==> config.mk <==
export PLATFORM = ihp-sg13g2
export DESIGN_NAME = ocp_arbiter
export DESIGN_NICKNAME = d
export VERILOG_FILES = /design/src/rtl/ocp_arb_pkg.sv /design/src/rtl/ocp_arb_rr.sv /design/src/rtl/ocp_arbiter.sv
export SDC_FILE = /design/constraint.sdc
export NUM_CORES = 1
export LEC_CHECK = 0
export BUFFER_PORTS_ARGS = -buffer_cell sg13g2_buf_2
export CORE_MARGIN = 24
export CORE_UTILIZATION = 40
export CTS_CLUSTER_SIZE = 7
export DETAILED_ROUTE_END_ITERATION = 10
export GPL_ROUTABILITY_DRIVEN = 0
export GPL_TIMING_DRIVEN = 0
export PLACE_DENSITY = 0.84
export SYNTH_ARGS = -nofsm -noshare
export SYNTH_HDL_FRONTEND = slang
export SYNTH_SLANG_ARGS = --single-unit
==> constraint.sdc <==
create_clock -name clk -period 0.9 [get_ports clk]
set_input_delay 0.09 -clock clk [delete_from_list [all_inputs] [get_ports clk]]
set_output_delay 0.09 -clock clk [all_outputs]
set_load 0.01 [all_outputs]
==> src/rtl/ocp_arb_pkg.sv <==
// Shared encodings for the two-master OCP arbiter: command/response codes and FSM states.
package ocp_arb_pkg;

  localparam logic [2:0] MCMD_IDLE = 3'b000;
  localparam logic [2:0] MCMD_WR   = 3'b001;
  localparam logic [2:0] MCMD_RD   = 3'b010;

  localparam logic [1:0] SRESP_NULL = 2'b00;
  localparam logic [1:0] SRESP_DVA  = 2'b01;
  localparam logic [1:0] SRESP_ERR  = 2'b11;

  typedef enum logic [1:0] {
    ST_IDLE = 2'd0,
    ST_CMD  = 2'd1,
    ST_RESP = 2'd2
  } arb_state_e;

  // Only write and read start a transaction; every other code is ignored.
  function automatic logic cmd_valid(input logic [2:0] cmd);
    return (cmd == MCMD_WR) || (cmd == MCMD_RD);
  endfunction

endpackage

==> src/rtl/ocp_arb_rr.sv <==
// Two-way round-robin grant decision; the pointer moves only when a transaction completes.
module ocp_arb_rr (
  input  logic       clk,
  input  logic       reset_n,
  input  logic [1:0] req,
  input  logic       upd,
  input  logic [1:0] upd_owner,
  output logic [1:0] grant
);

  logic favour_m1;

  // After a completion the master that just finished loses priority.
  always_ff @(posedge clk or negedge reset_n) begin
    if (!reset_n) begin
      favour_m1 <= 1'b0;
    end else if (upd) begin
      favour_m1 <= (upd_owner == 2'b01);
    end
  end

  always_comb begin
    grant = 2'b00;
    if (req == 2'b11) begin
      grant = favour_m1 ? 2'b10 : 2'b01;
    end else begin
      grant = req;
    end
  end

endmodule

==> src/rtl/ocp_arbiter.sv <==
// Two-master to one-slave OCP arbiter with IDLE/CMD/RESP sequencing.
// Optional read-response timeout enabled by defining OCP_ARB_TIMEOUT_EN.
module ocp_arbiter
  import ocp_arb_pkg::*;
#(
  parameter int ADDR_W  = 8,
  parameter int DATA_W  = 8,
  parameter int TMO_CYC = 255
) (
  input  logic              clk,
  input  logic              reset_n,
  input  logic [2:0]        m0_MCmd,
  input  logic [ADDR_W-1:0] m0_MAddr,
  input  logic [DATA_W-1:0] m0_MData,
  output logic              m0_SCmdAccept,
  output logic [DATA_W-1:0] m0_SData,
  output logic [1:0]        m0_SResp,
  input  logic [2:0]        m1_MCmd,
  input  logic [ADDR_W-1:0] m1_MAddr,
  input  logic [DATA_W-1:0] m1_MData,
  output logic              m1_SCmdAccept,
  output logic [DATA_W-1:0] m1_SData,
  output logic [1:0]        m1_SResp,
  output logic [2:0]        s_MCmd,
  output logic [ADDR_W-1:0] s_MAddr,
  output logic [DATA_W-1:0] s_MData,
  input  logic              s_SCmdAccept,
  input  logic [DATA_W-1:0] s_SData,
  input  logic [1:0]        s_SResp,
  output logic [1:0]        arb_grant,
  output logic [1:0]        dbg_state
);

  // Handshake: a master holds MCmd (with MAddr/MData) until it sees SCmdAccept
  // in the same cycle; the slave accepts by raising s_SCmdAccept while s_MCmd
  // is non-idle; a read completes in the first cycle s_SResp is non-null.

  arb_state_e        state, state_d;
  logic [1:0]        grant_q, grant_d;
  logic [1:0]        rr_grant;
  logic              rr_upd;
  logic              tmo_hit;
  logic [2:0]        own_cmd;
  logic [ADDR_W-1:0] own_addr;
  logic [DATA_W-1:0] own_data;
  logic              fwd_acc;
  logic [1:0]        fwd_resp;
  logic [DATA_W-1:0] fwd_data;

  ocp_arb_rr u_rr (
    .clk       (clk),
    .reset_n   (reset_n),
    .req       ({cmd_valid(m1_MCmd), cmd_valid(m0_MCmd)}),
    .upd       (rr_upd),
    .upd_owner (grant_q),
    .grant     (rr_grant)
  );

`ifdef OCP_ARB_TIMEOUT_EN
  localparam logic [7:0] TMO_LAST = 8'(TMO_CYC - 1);
  logic [7:0] tmo_cnt;

  // Zero on the first RESP cycle, so the last allowed cycle sees TMO_CYC-1.
  always_ff @(posedge clk or negedge reset_n) begin
    if (!reset_n) begin
      tmo_cnt <= 8'd0;
    end else if (state != ST_RESP) begin
      tmo_cnt <= 8'd0;
    end else begin
      tmo_cnt <= tmo_cnt + 8'd1;
    end
  end

  assign tmo_hit = (state == ST_RESP) && (tmo_cnt == TMO_LAST);
`else
  assign tmo_hit = 1'b0;
`endif

  always_ff @(posedge clk or negedge reset_n) begin
    if (!reset_n) begin
      state   <= ST_IDLE;
      grant_q <= 2'b00;
    end else begin
      state   <= state_d;
      grant_q <= grant_d;
    end
  end

  always_comb begin
    own_cmd  = grant_q[1] ? m1_MCmd  : m0_MCmd;
    own_addr = grant_q[1] ? m1_MAddr : m0_MAddr;
    own_data = grant_q[1] ? m1_MData : m0_MData;
  end

  always_comb begin
    state_d  = state;
    grant_d  = grant_q;
    rr_upd   = 1'b0;
    s_MCmd   = MCMD_IDLE;
    s_MAddr  = '0;
    s_MData  = '0;
    fwd_acc  = 1'b0;
    fwd_resp = SRESP_NULL;
    fwd_data = '0;
    case (state)
      ST_IDLE: begin
        if (rr_grant != 2'b00) begin
          grant_d = rr_grant;
          state_d = ST_CMD;
        end
      end
      ST_CMD: begin
        s_MCmd  = own_cmd;
        s_MAddr = own_addr;
        s_MData = own_data;
        if (!cmd_valid(own_cmd)) begin
          // Owner withdrew its command: release without moving the pointer.
          state_d = ST_IDLE;
          grant_d = 2'b00;
        end else if (s_SCmdAccept) begin
          fwd_acc = 1'b1;
          if (own_cmd == MCMD_WR) begin
            state_d = ST_IDLE;
            grant_d = 2'b00;
            rr_upd  = 1'b1;
          end else begin
            state_d = ST_RESP;
          end
        end
      end
      ST_RESP: begin
        if (s_SResp != SRESP_NULL) begin
          fwd_resp = s_SResp;
          fwd_data = s_SData;
          state_d  = ST_IDLE;
          grant_d  = 2'b00;
          rr_upd   = 1'b1;
        end else if (tmo_hit) begin
          fwd_resp = SRESP_ERR;
          state_d  = ST_IDLE;
          grant_d  = 2'b00;
          rr_upd   = 1'b1;
        end
      end
      default: begin
        state_d = ST_IDLE;
        grant_d = 2'b00;
      end
    endcase
  end

  assign m0_SCmdAccept = fwd_acc & grant_q[0];
  assign m1_SCmdAccept = fwd_acc & grant_q[1];
  assign m0_SResp      = grant_q[0] ? fwd_resp : SRESP_NULL;
  assign m1_SResp      = grant_q[1] ? fwd_resp : SRESP_NULL;
  assign m0_SData      = grant_q[0] ? fwd_data : '0;
  assign m1_SData      = grant_q[1] ? fwd_data : '0;
  assign arb_grant     = grant_q;
  assign dbg_state     = state;

endmodule
==> results.py, run 1 <==
metrics = {
    "status": {
        "status": "finished with violations",
        "violations": "negative setup slack",
    },
    "placement": {
        "port-buffer-count": 95,
        "dp.cells": 251,
        "hpwl_um": 5680,
        "placed_area_um2": 2500,
    },
    "drt": {
        "detail_route.first_pass.iterations": 4,
        "routed-wl-metal4_um": 1250,
        "metal2_length_um": 4480,
        "drt.antenna.violating_nets": 0,
        "wl_um": 9870,
        "vias_per_cell": 6.46,
        "via_count": 1769,
        "route.detailed.drc": 0,
        "dr_wl_metal3_um": 4130,
        "drt-wirelength-per-cell_um": 36.0,
        "drtIter0Drc": 272,
    },
    "pwr": {
        "switching_share": 0.387,
        "powerDensity_nw_per_um2": 621,
        "irDropWorstVdd_mv": 7.16,
        "cell_internal_pwr_mw": 1.28,
        "p_clk_frac": 0.072,
        "p_leak_nw": 63.0,
        "comb_power_share": 0.722,
        "power_frac_seq": 0.207,
        "p_switching_mw": 0.808,
    },
    "clock_network": {
        "path_clk_slew_ns": 0.05,
        "cts_tree": "built",
        "cts_hold_buf": 0,
        "cts_buffer_depth": 2,
        "numCtsBuffers": 3,
        "cts.sinks": 5,
        "clk_latency_ns": 0.15,
        "clock-root-buffer": "buf_2",
        "htreeDepth": 1,
    },
    "floorplanning": {
        "fp-row-count": 15,
        "die_y_um": 111,
        "die_x_um": 111,
        "taps": 0,
        "ios": 96,
        "dieArea_um2": 12300,
        "core-area_um2": 3570,
        "start_util": 0.444,
    },
    "worst_setup_path": {
        "slowest_delay_ns": 0.22,
        "crit_type": "reg -> out",
        "cpMostUsedCell": "nor2b_2",
        "end_kind": "output port",
        "critPathLaunchType": "flop",
        "critPathTopFamily": "simple AND/OR/NAND/NOR gates",
        "crit_arrival_ns": 1.07,
        "cp_slowest_cell": "dfrbpq_2",
        "crit_chain": "nor2b_2 > nor2b_2 > and2_2 > and2_1 > buf_2",
        "cp.buffers_inverters": 1,
        "cp_data_required_time_ns": 0.81,
        "worstPathMaxFanout": 8,
    },
    "sta": {
        "fmax_mhz": 863,
        "max_slew_margin": 0.900,
        "skew_ns": 0.00188,
        "tightest_slew_ns": 0.250,
        "setup_viol": 46,
        "fanout_violations": 0,
        "rsz0062_at_grt": "true",
        "finalWorstSetupSlack_ns": -0.259,
        "drv_slew": 0,
        "hold_viol_final": 0,
        "layout_min_cycle_time_ns": 1.16,
        "whs_ns": 0.117,
        "fin_crit_sh": 1.29,
    },
    "synth": {
        "syn_inst": 149,
        "synth_nets": 200,
        "ys_types": 26,
        "ys_ff_latch": 5,
        "syn_area_um2": 1580,
        "yosys_warnings": 1,
        "ys_seq_area_frac": 0.155,
        "avgSynthCellArea_um2": 10.6,
    },
    "job": {
        "maxCapViolCount": 0,
    },
    "cells_and_area": {
        "fin_cells": 274,
        "final_core_util": 0.943,
        "final_cell_mix": "buf_2, nand2_2, a21oi_2",
        "final_nets": 326,
        "synthToLayoutAreaGrowth_pct": 112,
        "mostFrequentLayoutCell": "buf_2",
        "drive_gt1_frac": 0.657,
        "multi_input_area_um2": 1440,
        "design_area_um2": 3360,
        "seqCellArea_um2": 250,
        "diodes": 0,
        "fillCellCount": 75,
    },
    "hold_path": {
        "hp-class": "in -> reg",
    },
    "grt": {
        "antenna_found_initial": 0,
        "grt_pass1_vias": 1400,
        "grt.overflow.total": 0,
        "grt_pass1_wl_um": 10200,
        "grt_max_degree": 9,
        "track_usage": 0.0756,
    },
}
[final cells by class]
class,count,share of cell area
Multi-Input combinational cell,130,0.429
Timing Repair Buffer,125,0.413
Sequential cell,5,0.0745
Buffer,5,0.0567
Inverter,5,0.0167
Clock buffer,3,0.00809
Clock inverter,1,0.00162
[layer usage]
layer / track usage / share of wire
Metal4: 0 / 0.13
Metal2: 0.188 / 0.45
Metal3: 0.122 / 0.42
Metal5: 0 / 0.0010
[synth_stat cells]
| library cell | count | area, µm² |
|---|---|---|
| or3_1 | 3 | 38.1 |
| buf_1 | 4 | 29.0 |
| nor2b_2 | 2 | 25.4 |
| nand2_1 | 40 | 290 |
| dfrbpq_1 | 5 | 245 |
| nor4_1 | 1 | 10.9 |
| buf_2 | 4 | 36.3 |
| mux2_2 | 1 | 20.0 |
| nand3_1 | 4 | 36.3 |
| and3_1 | 8 | 102 |
| nor2b_1 | 4 | 36.3 |
| nor2_1 | 7 | 50.8 |
| a21oi_1 | 20 | 181 |
| xnor2_1 | 1 | 14.5 |
| o21ai_1 | 4 | 36.3 |
| or4_1 | 1 | 14.5 |
| nand2b_1 | 5 | 45.4 |
| and2_1 | 20 | 181 |
| a21oi_2 | 1 | 14.5 |
| buf_8 | 1 | 23.6 |
| a221oi_1 | 1 | 14.5 |
| nor3_2 | 1 | 16.3 |
| xor2_1 | 2 | 29.0 |
| inv_1 | 5 | 27.2 |
| nor3_1 | 1 | 9.07 |
| mux2_1 | 3 | 54.4 |
[state kept, by name (all words and copies together), names as in the netlist]
register and count:
arb_grant 2, dbg_state 2, u_rr.favour_m1 1
[worst paths after layout]
check / startpoint / depth (start not counted) / end / slack [ns]
min in group asynchronous: reset_n / 1 / dbg_state[0] / 0.15
max in group asynchronous: reset_n / 1 / u_rr.favour_m1 / 0.72
hold / removal: s_SCmdAccept / 2 / dbg_state[0] / 0.12
hold reg to reg: u_rr.favour_m1 / 1 / u_rr.favour_m1 / 0.41
setup reg to reg: arb_grant[1] / 5 / u_rr.favour_m1 / -0.19
setup / recovery: dbg_state[1] / 5 / m1_SData[2] / -0.26
[power by group through the flow]
stage	sequential, mW	clock [mW]	combinational, mW
detailed placement	0.423	0	0.731
CTS	0.422	0.127	1.06
floorplan	0.414	0	0.389
finish	0.432	0.150	1.51
global route	0.438	0.159	1.59
global placement	0.420	0	0.688
[worst register-to-register path, stage by stage, from the launching register on]
cell	delay, ns
dfrbpq_2	0.24
mux2_2	0.21
nor3_2	0.16
buf_1	0.13
a21oi_2	0.08
mux2_1	0.15
[through the flow]
| step | setup TNS [ns] | power (mW) | setup WS, ns |
|---|---|---|---|
| 2_1_floorplan | -0.00543 | 0.802 | -0.00543 |
| 3_3_place_gp | -2.98 | 1.11 | -0.131 |
| 3_5_place_dp | -8.05 | 1.15 | -0.307 |
| 4_1_cts | -4.40 | 1.61 | -0.144 |
| 5_1_grt | -9.96 | 2.18 | -0.315 |
| 6_report | -7.71 | 2.09 | -0.259 |
[cell families (layout without fill, tap and decap cells)]
group | Yosys count | count (layout) | share of synthesized area
compound gates | 26 | 26 | 0.156
buf+inv | 14 | 139 | 0.0734
mux | 4 | 4 | 0.0470
xor+xnor | 3 | 3 | 0.0275
simple gates | 97 | 97 | 0.541
flops | 5 | 5 | 0.155
[timing repair]
action                                  in CTS  in global routing
resized for setup                           55                 54
setup buffers                               17                 11
pin swaps                                   28                 16
endpoints found under the setup margin      44                 46
No activity file was read; power rests on OpenSTA's default activity.
==> run 2, diff against run 1 <==
--- a/config.mk
+++ b/config.mk
@@ -8,11 +8,13 @@
 export BUFFER_PORTS_ARGS = -buffer_cell sg13g2_buf_2
 export CORE_MARGIN = 24
 export CORE_UTILIZATION = 40
+export CTS_CLUSTER_DIAMETER = 30
 export CTS_CLUSTER_SIZE = 7
 export DETAILED_ROUTE_END_ITERATION = 10
 export GPL_ROUTABILITY_DRIVEN = 0
 export GPL_TIMING_DRIVEN = 0
 export PLACE_DENSITY = 0.84
+export SETUP_SLACK_MARGIN = 0.15
 export SYNTH_ARGS = -nofsm -noshare
 export SYNTH_HDL_FRONTEND = slang
 export SYNTH_SLANG_ARGS = --single-unit
==> run 2 against run 1 <==
The flow now stops in 5_1_grt. Synthesized cell count did not move. Synthesized area did not move.
==> results.py, run 2 <==
metrics = {
    "floorplanning": {
        "die_x_um": 111,
        "fp-row-count": 15,
        "start_util": 0.444,
        "ios": 96,
        "die_y_um": 111,
    },
    "clock_network": {
        "cts_hold_buf": 0,
        "clock-root-buffer": "buf_2",
        "cts_buffer_depth": 2,
        "numCtsBuffers": 3,
        "cts.sinks": 5,
        "htreeDepth": 1,
    },
    "sta": {
        "worstEndpointType": "top-level output",
        "crit_endpoint": "m0_SCmdAccept",
    },
    "synth": {
        "post-synth-top-area-fraction": 0.183,
        "synth_nets": 200,
        "synth_top_cells_by_count": "nand2_1, a21oi_1, and2_1, and3_1, nor2_1",
        "syn_area_um2": 1580,
        "synthFlopType": "dfrbpq_1",
        "ys_seq_area_frac": 0.155,
        "synth.area.top_cells": "nand2_1, dfrbpq_1, a21oi_1",
        "syn_inst": 149,
        "avgSynthCellArea_um2": 10.6,
        "ys_types": 26,
        "yosysTopAreaCell": "nand2_1",
        "yosys_warnings": 1,
        "ys_ff_latch": 5,
        "yosysMostFrequentCell": "nand2_1",
    },
    "placement": {
        "hpwl_um": 5880,
        "port-buffer-count": 95,
        "dp.cells": 251,
    },
    "grt": {
        "grt_max_degree": 9,
    },
    "status": {
        "status": "stopped before the end",
        "haltStage": "5_1_grt",
        "firstError": "[ERROR DPL-0038] Utilization greater than 100%, impossible to legalize",
    },
}
run 2: cell counts after synthesis:
No cell type changed its count.
run 2: stage by stage:
stage | area, µm² | setup slack, ns
floorplan | 1610 | -0.00491
global placement | 2470 | -0.110
detailed placement | 2530 | -0.263
CTS | 3300 | -0.227
run 2: cell families after synthesis:
| logic type | after synthesis | synth area share |
|---|---|---|
| AO/OA/AOI/OAI | 26 | 0.156 |
| flip-flops | 5 | 0.155 |
| multiplexers | 4 | 0.0470 |
| AND/OR/NAND/NOR | 97 | 0.541 |
| buffers and inverters | 14 | 0.0734 |
| XOR/XNOR | 3 | 0.0275 |
run 2: what timing repair did:
item	in CTS
endpoints found under the setup margin	46
gates resized for setup	76
pin swaps	10
setup buffers	18
==> run 3, diff against run 2 <==
--- a/config.mk
+++ b/config.mk
@@ -6,15 +6,12 @@
 export NUM_CORES = 1
 export LEC_CHECK = 0
 export BUFFER_PORTS_ARGS = -buffer_cell sg13g2_buf_2
-export CORE_MARGIN = 24
-export CORE_UTILIZATION = 40
-export CTS_CLUSTER_DIAMETER = 30
-export CTS_CLUSTER_SIZE = 7
+export CORE_AREA = 24 24 115 118
 export DETAILED_ROUTE_END_ITERATION = 10
+export DIE_AREA = 0 0 139 142
 export GPL_ROUTABILITY_DRIVEN = 0
 export GPL_TIMING_DRIVEN = 0
-export PLACE_DENSITY = 0.84
-export SETUP_SLACK_MARGIN = 0.15
+export PLACE_DENSITY_LB_ADDON = 0.15
 export SYNTH_ARGS = -nofsm -noshare
 export SYNTH_HDL_FRONTEND = slang
 export SYNTH_SLANG_ARGS = --single-unit
==> run 3 against run 2 <==
The flow now finishes, with violations (negative setup slack).
==> results.py, run 3 (same netlist as run 1, synthesis figures left out) <==
metrics = {
    "worst_setup_path": {
        "cp_slowest_cell": "dfrbpq_2",
        "rr_endpoint": "arb_grant[0]",
        "worstPathMaxFanout": 7,
        "critPathLaunchType": "flop",
        "r2r_cells": 5,
        "end_kind": "output port",
        "crit_chain": "mux2_2 > nor3_2 > and3_1 > buf_2",
        "crit_arrival_ns": 0.96,
        "cp.buffers_inverters": 1,
        "slowest_delay_ns": 0.24,
        "cp_data_required_time_ns": 0.81,
        "r2r_start": "arb_grant[1]",
        "reg2reg_slack_ns": -0.15,
        "crit_type": "reg -> out",
        "critPathTopFamily": "simple AND/OR/NAND/NOR gates",
    },
    "status": {
        "status": "finished with violations",
        "violations": "negative setup slack",
    },
    "drt": {
        "vias_per_cell": 5.03,
        "detail_route.first_pass.iterations": 4,
        "wl_um": 7260,
        "drt.antenna.violating_nets": 0,
        "route.detailed.drc": 0,
        "drt-wirelength-per-cell_um": 27.0,
        "drtIter0Drc": 55,
        "via_count": 1353,
    },
    "grt": {
        "grt.overflow.total": 0,
        "antenna_found_initial": 0,
        "grt_max_degree": 9,
        "grt_pass1_vias": 1408,
        "track_usage": 0.0470,
        "grt_pass1_wl_um": 10100,
    },
    "pwr": {
        "finalPower_mw": 1.81,
        "p_leak_nw": 344,
        "comb_power_share": 0.664,
        "power_frac_seq": 0.236,
        "switching_share": 0.345,
        "cell_internal_pwr_mw": 1.19,
        "irDropWorstVdd_mv": 5.20,
        "p_switching_mw": 0.625,
        "p_clk_frac": 0.100,
        "powerDensity_nw_per_um2": 581,
    },
    "clock_network": {
        "clk_latency_ns": 0.16,
        "numCtsBuffers": 3,
        "cts_tree": "built",
        "clock-root-buffer": "buf_4",
        "path_clk_slew_ns": 0.03,
        "htreeDepth": 1,
        "cts.sinks": 5,
        "cts_buffer_depth": 2,
    },
    "cells_and_area": {
        "final_cell_mix": "buf_2, nand2_1, a21oi_2",
        "final_nets": 321,
        "diodes": 0,
        "mostFrequentLayoutCell": "buf_2",
        "drive_gt1_frac": 0.587,
        "synthToLayoutAreaGrowth_pct": 97.2,
    },
    "floorplanning": {
        "die_x_um": 139,
        "taps": 0,
        "start_util": 0.192,
        "dieArea_um2": 19700,
        "ios": 96,
        "core-area_um2": 8230,
        "fp-row-count": 24,
        "die_y_um": 142,
    },
    "hold_path": {
        "min_from": "s_SCmdAccept",
        "hp-class": "in -> reg",
        "holdPathEnd": "dbg_state[0]",
        "hold_depth": 2,
    },
    "sta": {
        "hold_viol_final": 0,
        "setup_viol": 40,
        "finalWorstSetupSlack_ns": -0.155,
        "fin_crit_sh": 1.17,
        "fmax_mhz": 948,
        "tightest_slew_ns": 0.237,
        "drv_slew": 0,
        "whs_ns": 0.111,
        "rsz0062_at_grt": "true",
        "fanout_violations": 0,
        "layout_min_cycle_time_ns": 1.05,
        "skew_ns": 0.00241,
        "max_slew_margin": 0.905,
    },
    "placement": {
        "port-buffer-count": 95,
        "place_ws_ns": -0.357,
        "hpwl_um": 6080,
    },
    "job": {
        "maxCapViolCount": 0,
    },
}
[run 3: how the worst max path moves through the flow]
| stage | start | depth (start not counted) | slack, ns | end |
|---|---|---|---|---|
| after detailed placement | dbg_state[0] | 7 | -0.36 | s_MAddr[3] |
| final | arb_grant[1] | 4 | -0.15 | m0_SCmdAccept |
| after floorplan | arb_grant[1] | 5 | -0.005 | u_rr.favour_m1 |
| after global routing | arb_grant[1] | 4 | -0.22 | m0_SCmdAccept |
| after global placement | dbg_state[0] | 5 | -0.17 | s_MAddr[5] |
| after CTS | arb_grant[1] | 5 | -0.17 | m0_SCmdAccept |
[run 3: cell type report]
cell class	instances	area, µm²
clock inverters	1	5.44
flip-flops and latches	5	250
repair buffers	119	1240
multi-input cells	130	1370
fillers	555	5110
plain buffers	6	171
clock buffers	3	43.5
inverters	5	39.9
[run 3: worst register-to-register path: stages, from the launching register on]
cell,delay (ns)
dfrbpq_2,0.24
mux2_2,0.22
buf_2,0.10
or3_1,0.13
a221oi_1,0.14
or3_1,0.12
[run 3: per-layer routing]
layer | up-vias | GRT usage | routed length [µm]
Metal1 | 736 | - | -
Metal2 | 603 | 0.124 | 4090
Metal3 | 14 | 0.0707 | 3110
Metal4 | 0 | 0 | 58
Metal5 | - | 0 | 0
[run 3: repair_timing]
action | CTS | global route
pin swaps | 20 | 13
gates resized for setup | 45 | 34
hold buffers | 0 | 0
setup buffers | 14 | 7
endpoints found under the setup margin | 44 | 46
[run 3: per-stage QoR]
step / util / setup TNS [ns] / cell area (µm²) / std cells
6_report: 0.379 / -4.24 / 3120 / 269
5_1_grt: 0.379 / -6.67 / 3120 / 269
4_1_cts: 0.350 / -4.99 / 2880 / 265
3_5_place_dp: 0.304 / -9.34 / 2500 / 251
3_3_place_gp: 0.297 / -4.40 / 2450 / 244
2_1_floorplan: - / -0.00543 / 1590 / 149
[run 3: power groups by stage]
| stage | registers, mW | logic, mW | clock network [mW] |
|---|---|---|---|
| CTS | 0.425 | 1.02 | 0.184 |
| finish | 0.428 | 1.20 | 0.181 |
| detailed placement | 0.425 | 0.737 | 0 |
| global route | 0.440 | 1.29 | 0.196 |
| floorplan | 0.414 | 0.389 | 0 |
| global placement | 0.426 | 0.710 | 0 |
==> run 4, diff against run 3 <==
--- a/config.mk
+++ b/config.mk
@@ -12,6 +12,7 @@
 export GPL_ROUTABILITY_DRIVEN = 0
 export GPL_TIMING_DRIVEN = 0
 export PLACE_DENSITY_LB_ADDON = 0.15
+export SKIP_LAST_GASP = 1
 export SYNTH_ARGS = -nofsm -noshare
 export SYNTH_HDL_FRONTEND = slang
 export SYNTH_SLANG_ARGS = --single-unit
==> constraint.sdc (replaced) <==
create_clock -name clk -period 0.9 [get_ports clk]
set_input_delay 0.18 -clock clk [delete_from_list [all_inputs] [get_ports clk]]
set_output_delay 0.18 -clock clk [all_outputs]
set_load 0.01 [all_outputs]
==> run 4 against run 3 <==
The run still ends with negative setup slack unresolved. Design area rose by 3.8%. Core utilization up 1.5 points. Fmax is 8.3% lower. Final cell count increased by 0.74%. Clock power about the same. Global-route usage is essentially flat. Critical endpoint is now m0_SData[0].
==> results.py, run 4 (same netlist as run 1, synthesis figures left out) <==
metrics = {
    "status": {
        "status": "finished with violations",
        "violations": "negative setup slack",
    },
    "clock_network": {
        "clock-root-buffer": "buf_4",
        "clk_latency_ns": 0.15,
        "cts_buffer_depth": 2,
        "cts.sinks": 5,
        "numCtsBuffers": 3,
        "cts_tree": "built",
        "path_clk_slew_ns": 0.03,
        "htreeDepth": 1,
    },
    "worst_setup_path": {
        "worstPathMaxFanout": 8,
        "cp_data_required_time_ns": 0.72,
        "cp.buffers_inverters": 1,
        "critPathTopFamily": "simple AND/OR/NAND/NOR gates",
        "end_kind": "output port",
        "crit_arrival_ns": 0.97,
        "crit_chain": "nor2b_2 > nor2b_2 > and2_2 > and2_1 > buf_2",
        "cpMostUsedCell": "nor2b_2",
        "cp_slowest_cell": "dfrbpq_2",
        "critPathLaunchType": "flop",
        "reg2reg_slack_ns": -0.11,
        "crit_type": "reg -> out",
        "slowest_delay_ns": 0.20,
    },
    "grt": {
        "grt.metal4_usage": 0,
        "grt_max_degree": 9,
        "grt_pass1_wl_um": 10100,
        "top_usage_layer": "Metal2",
        "grt_pass1_vias": 1373,
        "grt.overflow.total": 0,
        "antenna_found_initial": 0,
        "grt_use_metal3": 0.0726,
        "use_metal2": 0.121,
        "track_usage": 0.0469,
    },
    "pwr": {
        "p_switching_mw": 0.639,
        "power_frac_seq": 0.223,
        "p_clk_frac": 0.094,
        "powerDensity_nw_per_um2": 590,
        "p_leak_nw": 336,
        "comb_power_share": 0.683,
        "cell_internal_pwr_mw": 1.27,
        "switching_share": 0.334,
        "irDropWorstVdd_mv": 6.75,
        "finalPower_mw": 1.91,
    },
    "floorplanning": {
        "taps": 0,
        "die_x_um": 139,
        "core-area_um2": 8230,
        "ios": 96,
        "dieArea_um2": 19700,
        "die_y_um": 142,
        "fp-row-count": 24,
        "start_util": 0.192,
    },
    "cells_and_area": {
        "final_nets": 323,
        "multi_input_area_um2": 1350,
        "drive_gt1_frac": 0.576,
        "seqCellArea_um2": 250,
        "final_cell_mix": "buf_2, nand2_1, a21oi_2",
        "fillCellCount": 560,
        "synthToLayoutAreaGrowth_pct": 105,
        "design_area_um2": 3240,
        "diodes": 0,
        "final_core_util": 0.394,
        "mostFrequentLayoutCell": "buf_2",
    },
    "sta": {
        "finalWorstSetupSlack_ns": -0.250,
        "skew_ns": 0.000897,
        "layout_min_cycle_time_ns": 1.15,
        "final.setup.tns_ns": -8.56,
        "setup_viol": 43,
        "rsz0062_at_grt": "true",
        "fmax_mhz": 870,
        "tightest_slew_ns": 0.234,
        "max_slew_margin": 0.907,
        "drv_slew": 0,
        "fin_crit_sh": 1.28,
        "hold_viol_final": 0,
        "fanout_violations": 0,
    },
    "drt": {
        "vias_per_cell": 5.05,
        "route.detailed.drc": 0,
        "via_count": 1368,
        "drt.antenna.violating_nets": 0,
        "drt-wirelength-per-cell_um": 26.5,
        "wl_um": 7170,
        "drtIter0Drc": 35,
        "detail_route.first_pass.iterations": 4,
    },
    "placement": {
        "port-buffer-count": 95,
        "hpwl_um": 6070,
        "placed_area_um2": 2500,
    },
    "job": {
        "maxCapViolCount": 0,
    },
    "hold_path": {
        "hp-class": "in -> reg",
    },
}
==> run 4: changes by cell type in the layout (fill, tap and decap cells not counted), moves of 2 or more <==
cell / change
nand2_1: +6
buf_8: +2
buf_16: +2
nand2_2: -6
==> run 4: metrics by stage <==
step | instances | hold slack (ns) | setup slack (ns)
2_1_floorplan | 149 | 0.261 | -0.0565
3_3_place_gp | 244 | 0.348 | -0.240
3_5_place_dp | 251 | 0.351 | -0.416
4_1_cts | 265 | 0.202 | -0.274
5_1_grt | 271 | 0.208 | -0.330
6_report | 271 | 0.207 | -0.250
==> run 4: worst paths after layout <==
| path | cells after the start | endpoint | startpoint |
|---|---|---|---|
| worst max-delay path | 5 | m0_SData[0] | dbg_state[1] |
| worst max register to register | 5 | arb_grant[0] | arb_grant[1] |
| max in group asynchronous | 1 | arb_grant[1] | reset_n |
| min in group asynchronous | 1 | dbg_state[1] | reset_n |
| worst min register to register | 1 | u_rr.favour_m1 | u_rr.favour_m1 |
| worst min-delay path | 2 | dbg_state[0] | s_SCmdAccept |
==> run 4: power groups by stage <==
stage	logic (mW)	registers, mW	clock network [mW]
after floorplan	0.391	0.414	0
after global placement	0.713	0.425	0
after detailed placement	0.740	0.425	0
after CTS	1.12	0.426	0.181
after global routing	1.39	0.435	0.197
final	1.31	0.426	0.179
==> run 4: layer usage <==
layer   vias up  routed length [µm]
Metal1      737                   -
Metal2      617                3940
Metal3       14                3160
Metal4        0                  70
Metal5        -                   0
==> run 4: cell type report <==
cell class | count | area share
buffer | 5 | 0.0454
clock inverter | 1 | 0.00168
multi-input combinational | 130 | 0.418
inverter | 5 | 0.0174
sequential | 5 | 0.0773
clock buffer | 3 | 0.0134
timing repair buffer | 122 | 0.427
==> run 4: what timing repair did <==
action / in CTS / in global routing
pin swaps: 12 / 10
hold buffers: 0 / 0
endpoints found under the setup margin: 46 / 46
gates resized for setup: 55 / 29
cloned: 0 / 0
setup buffers: 13 / 8
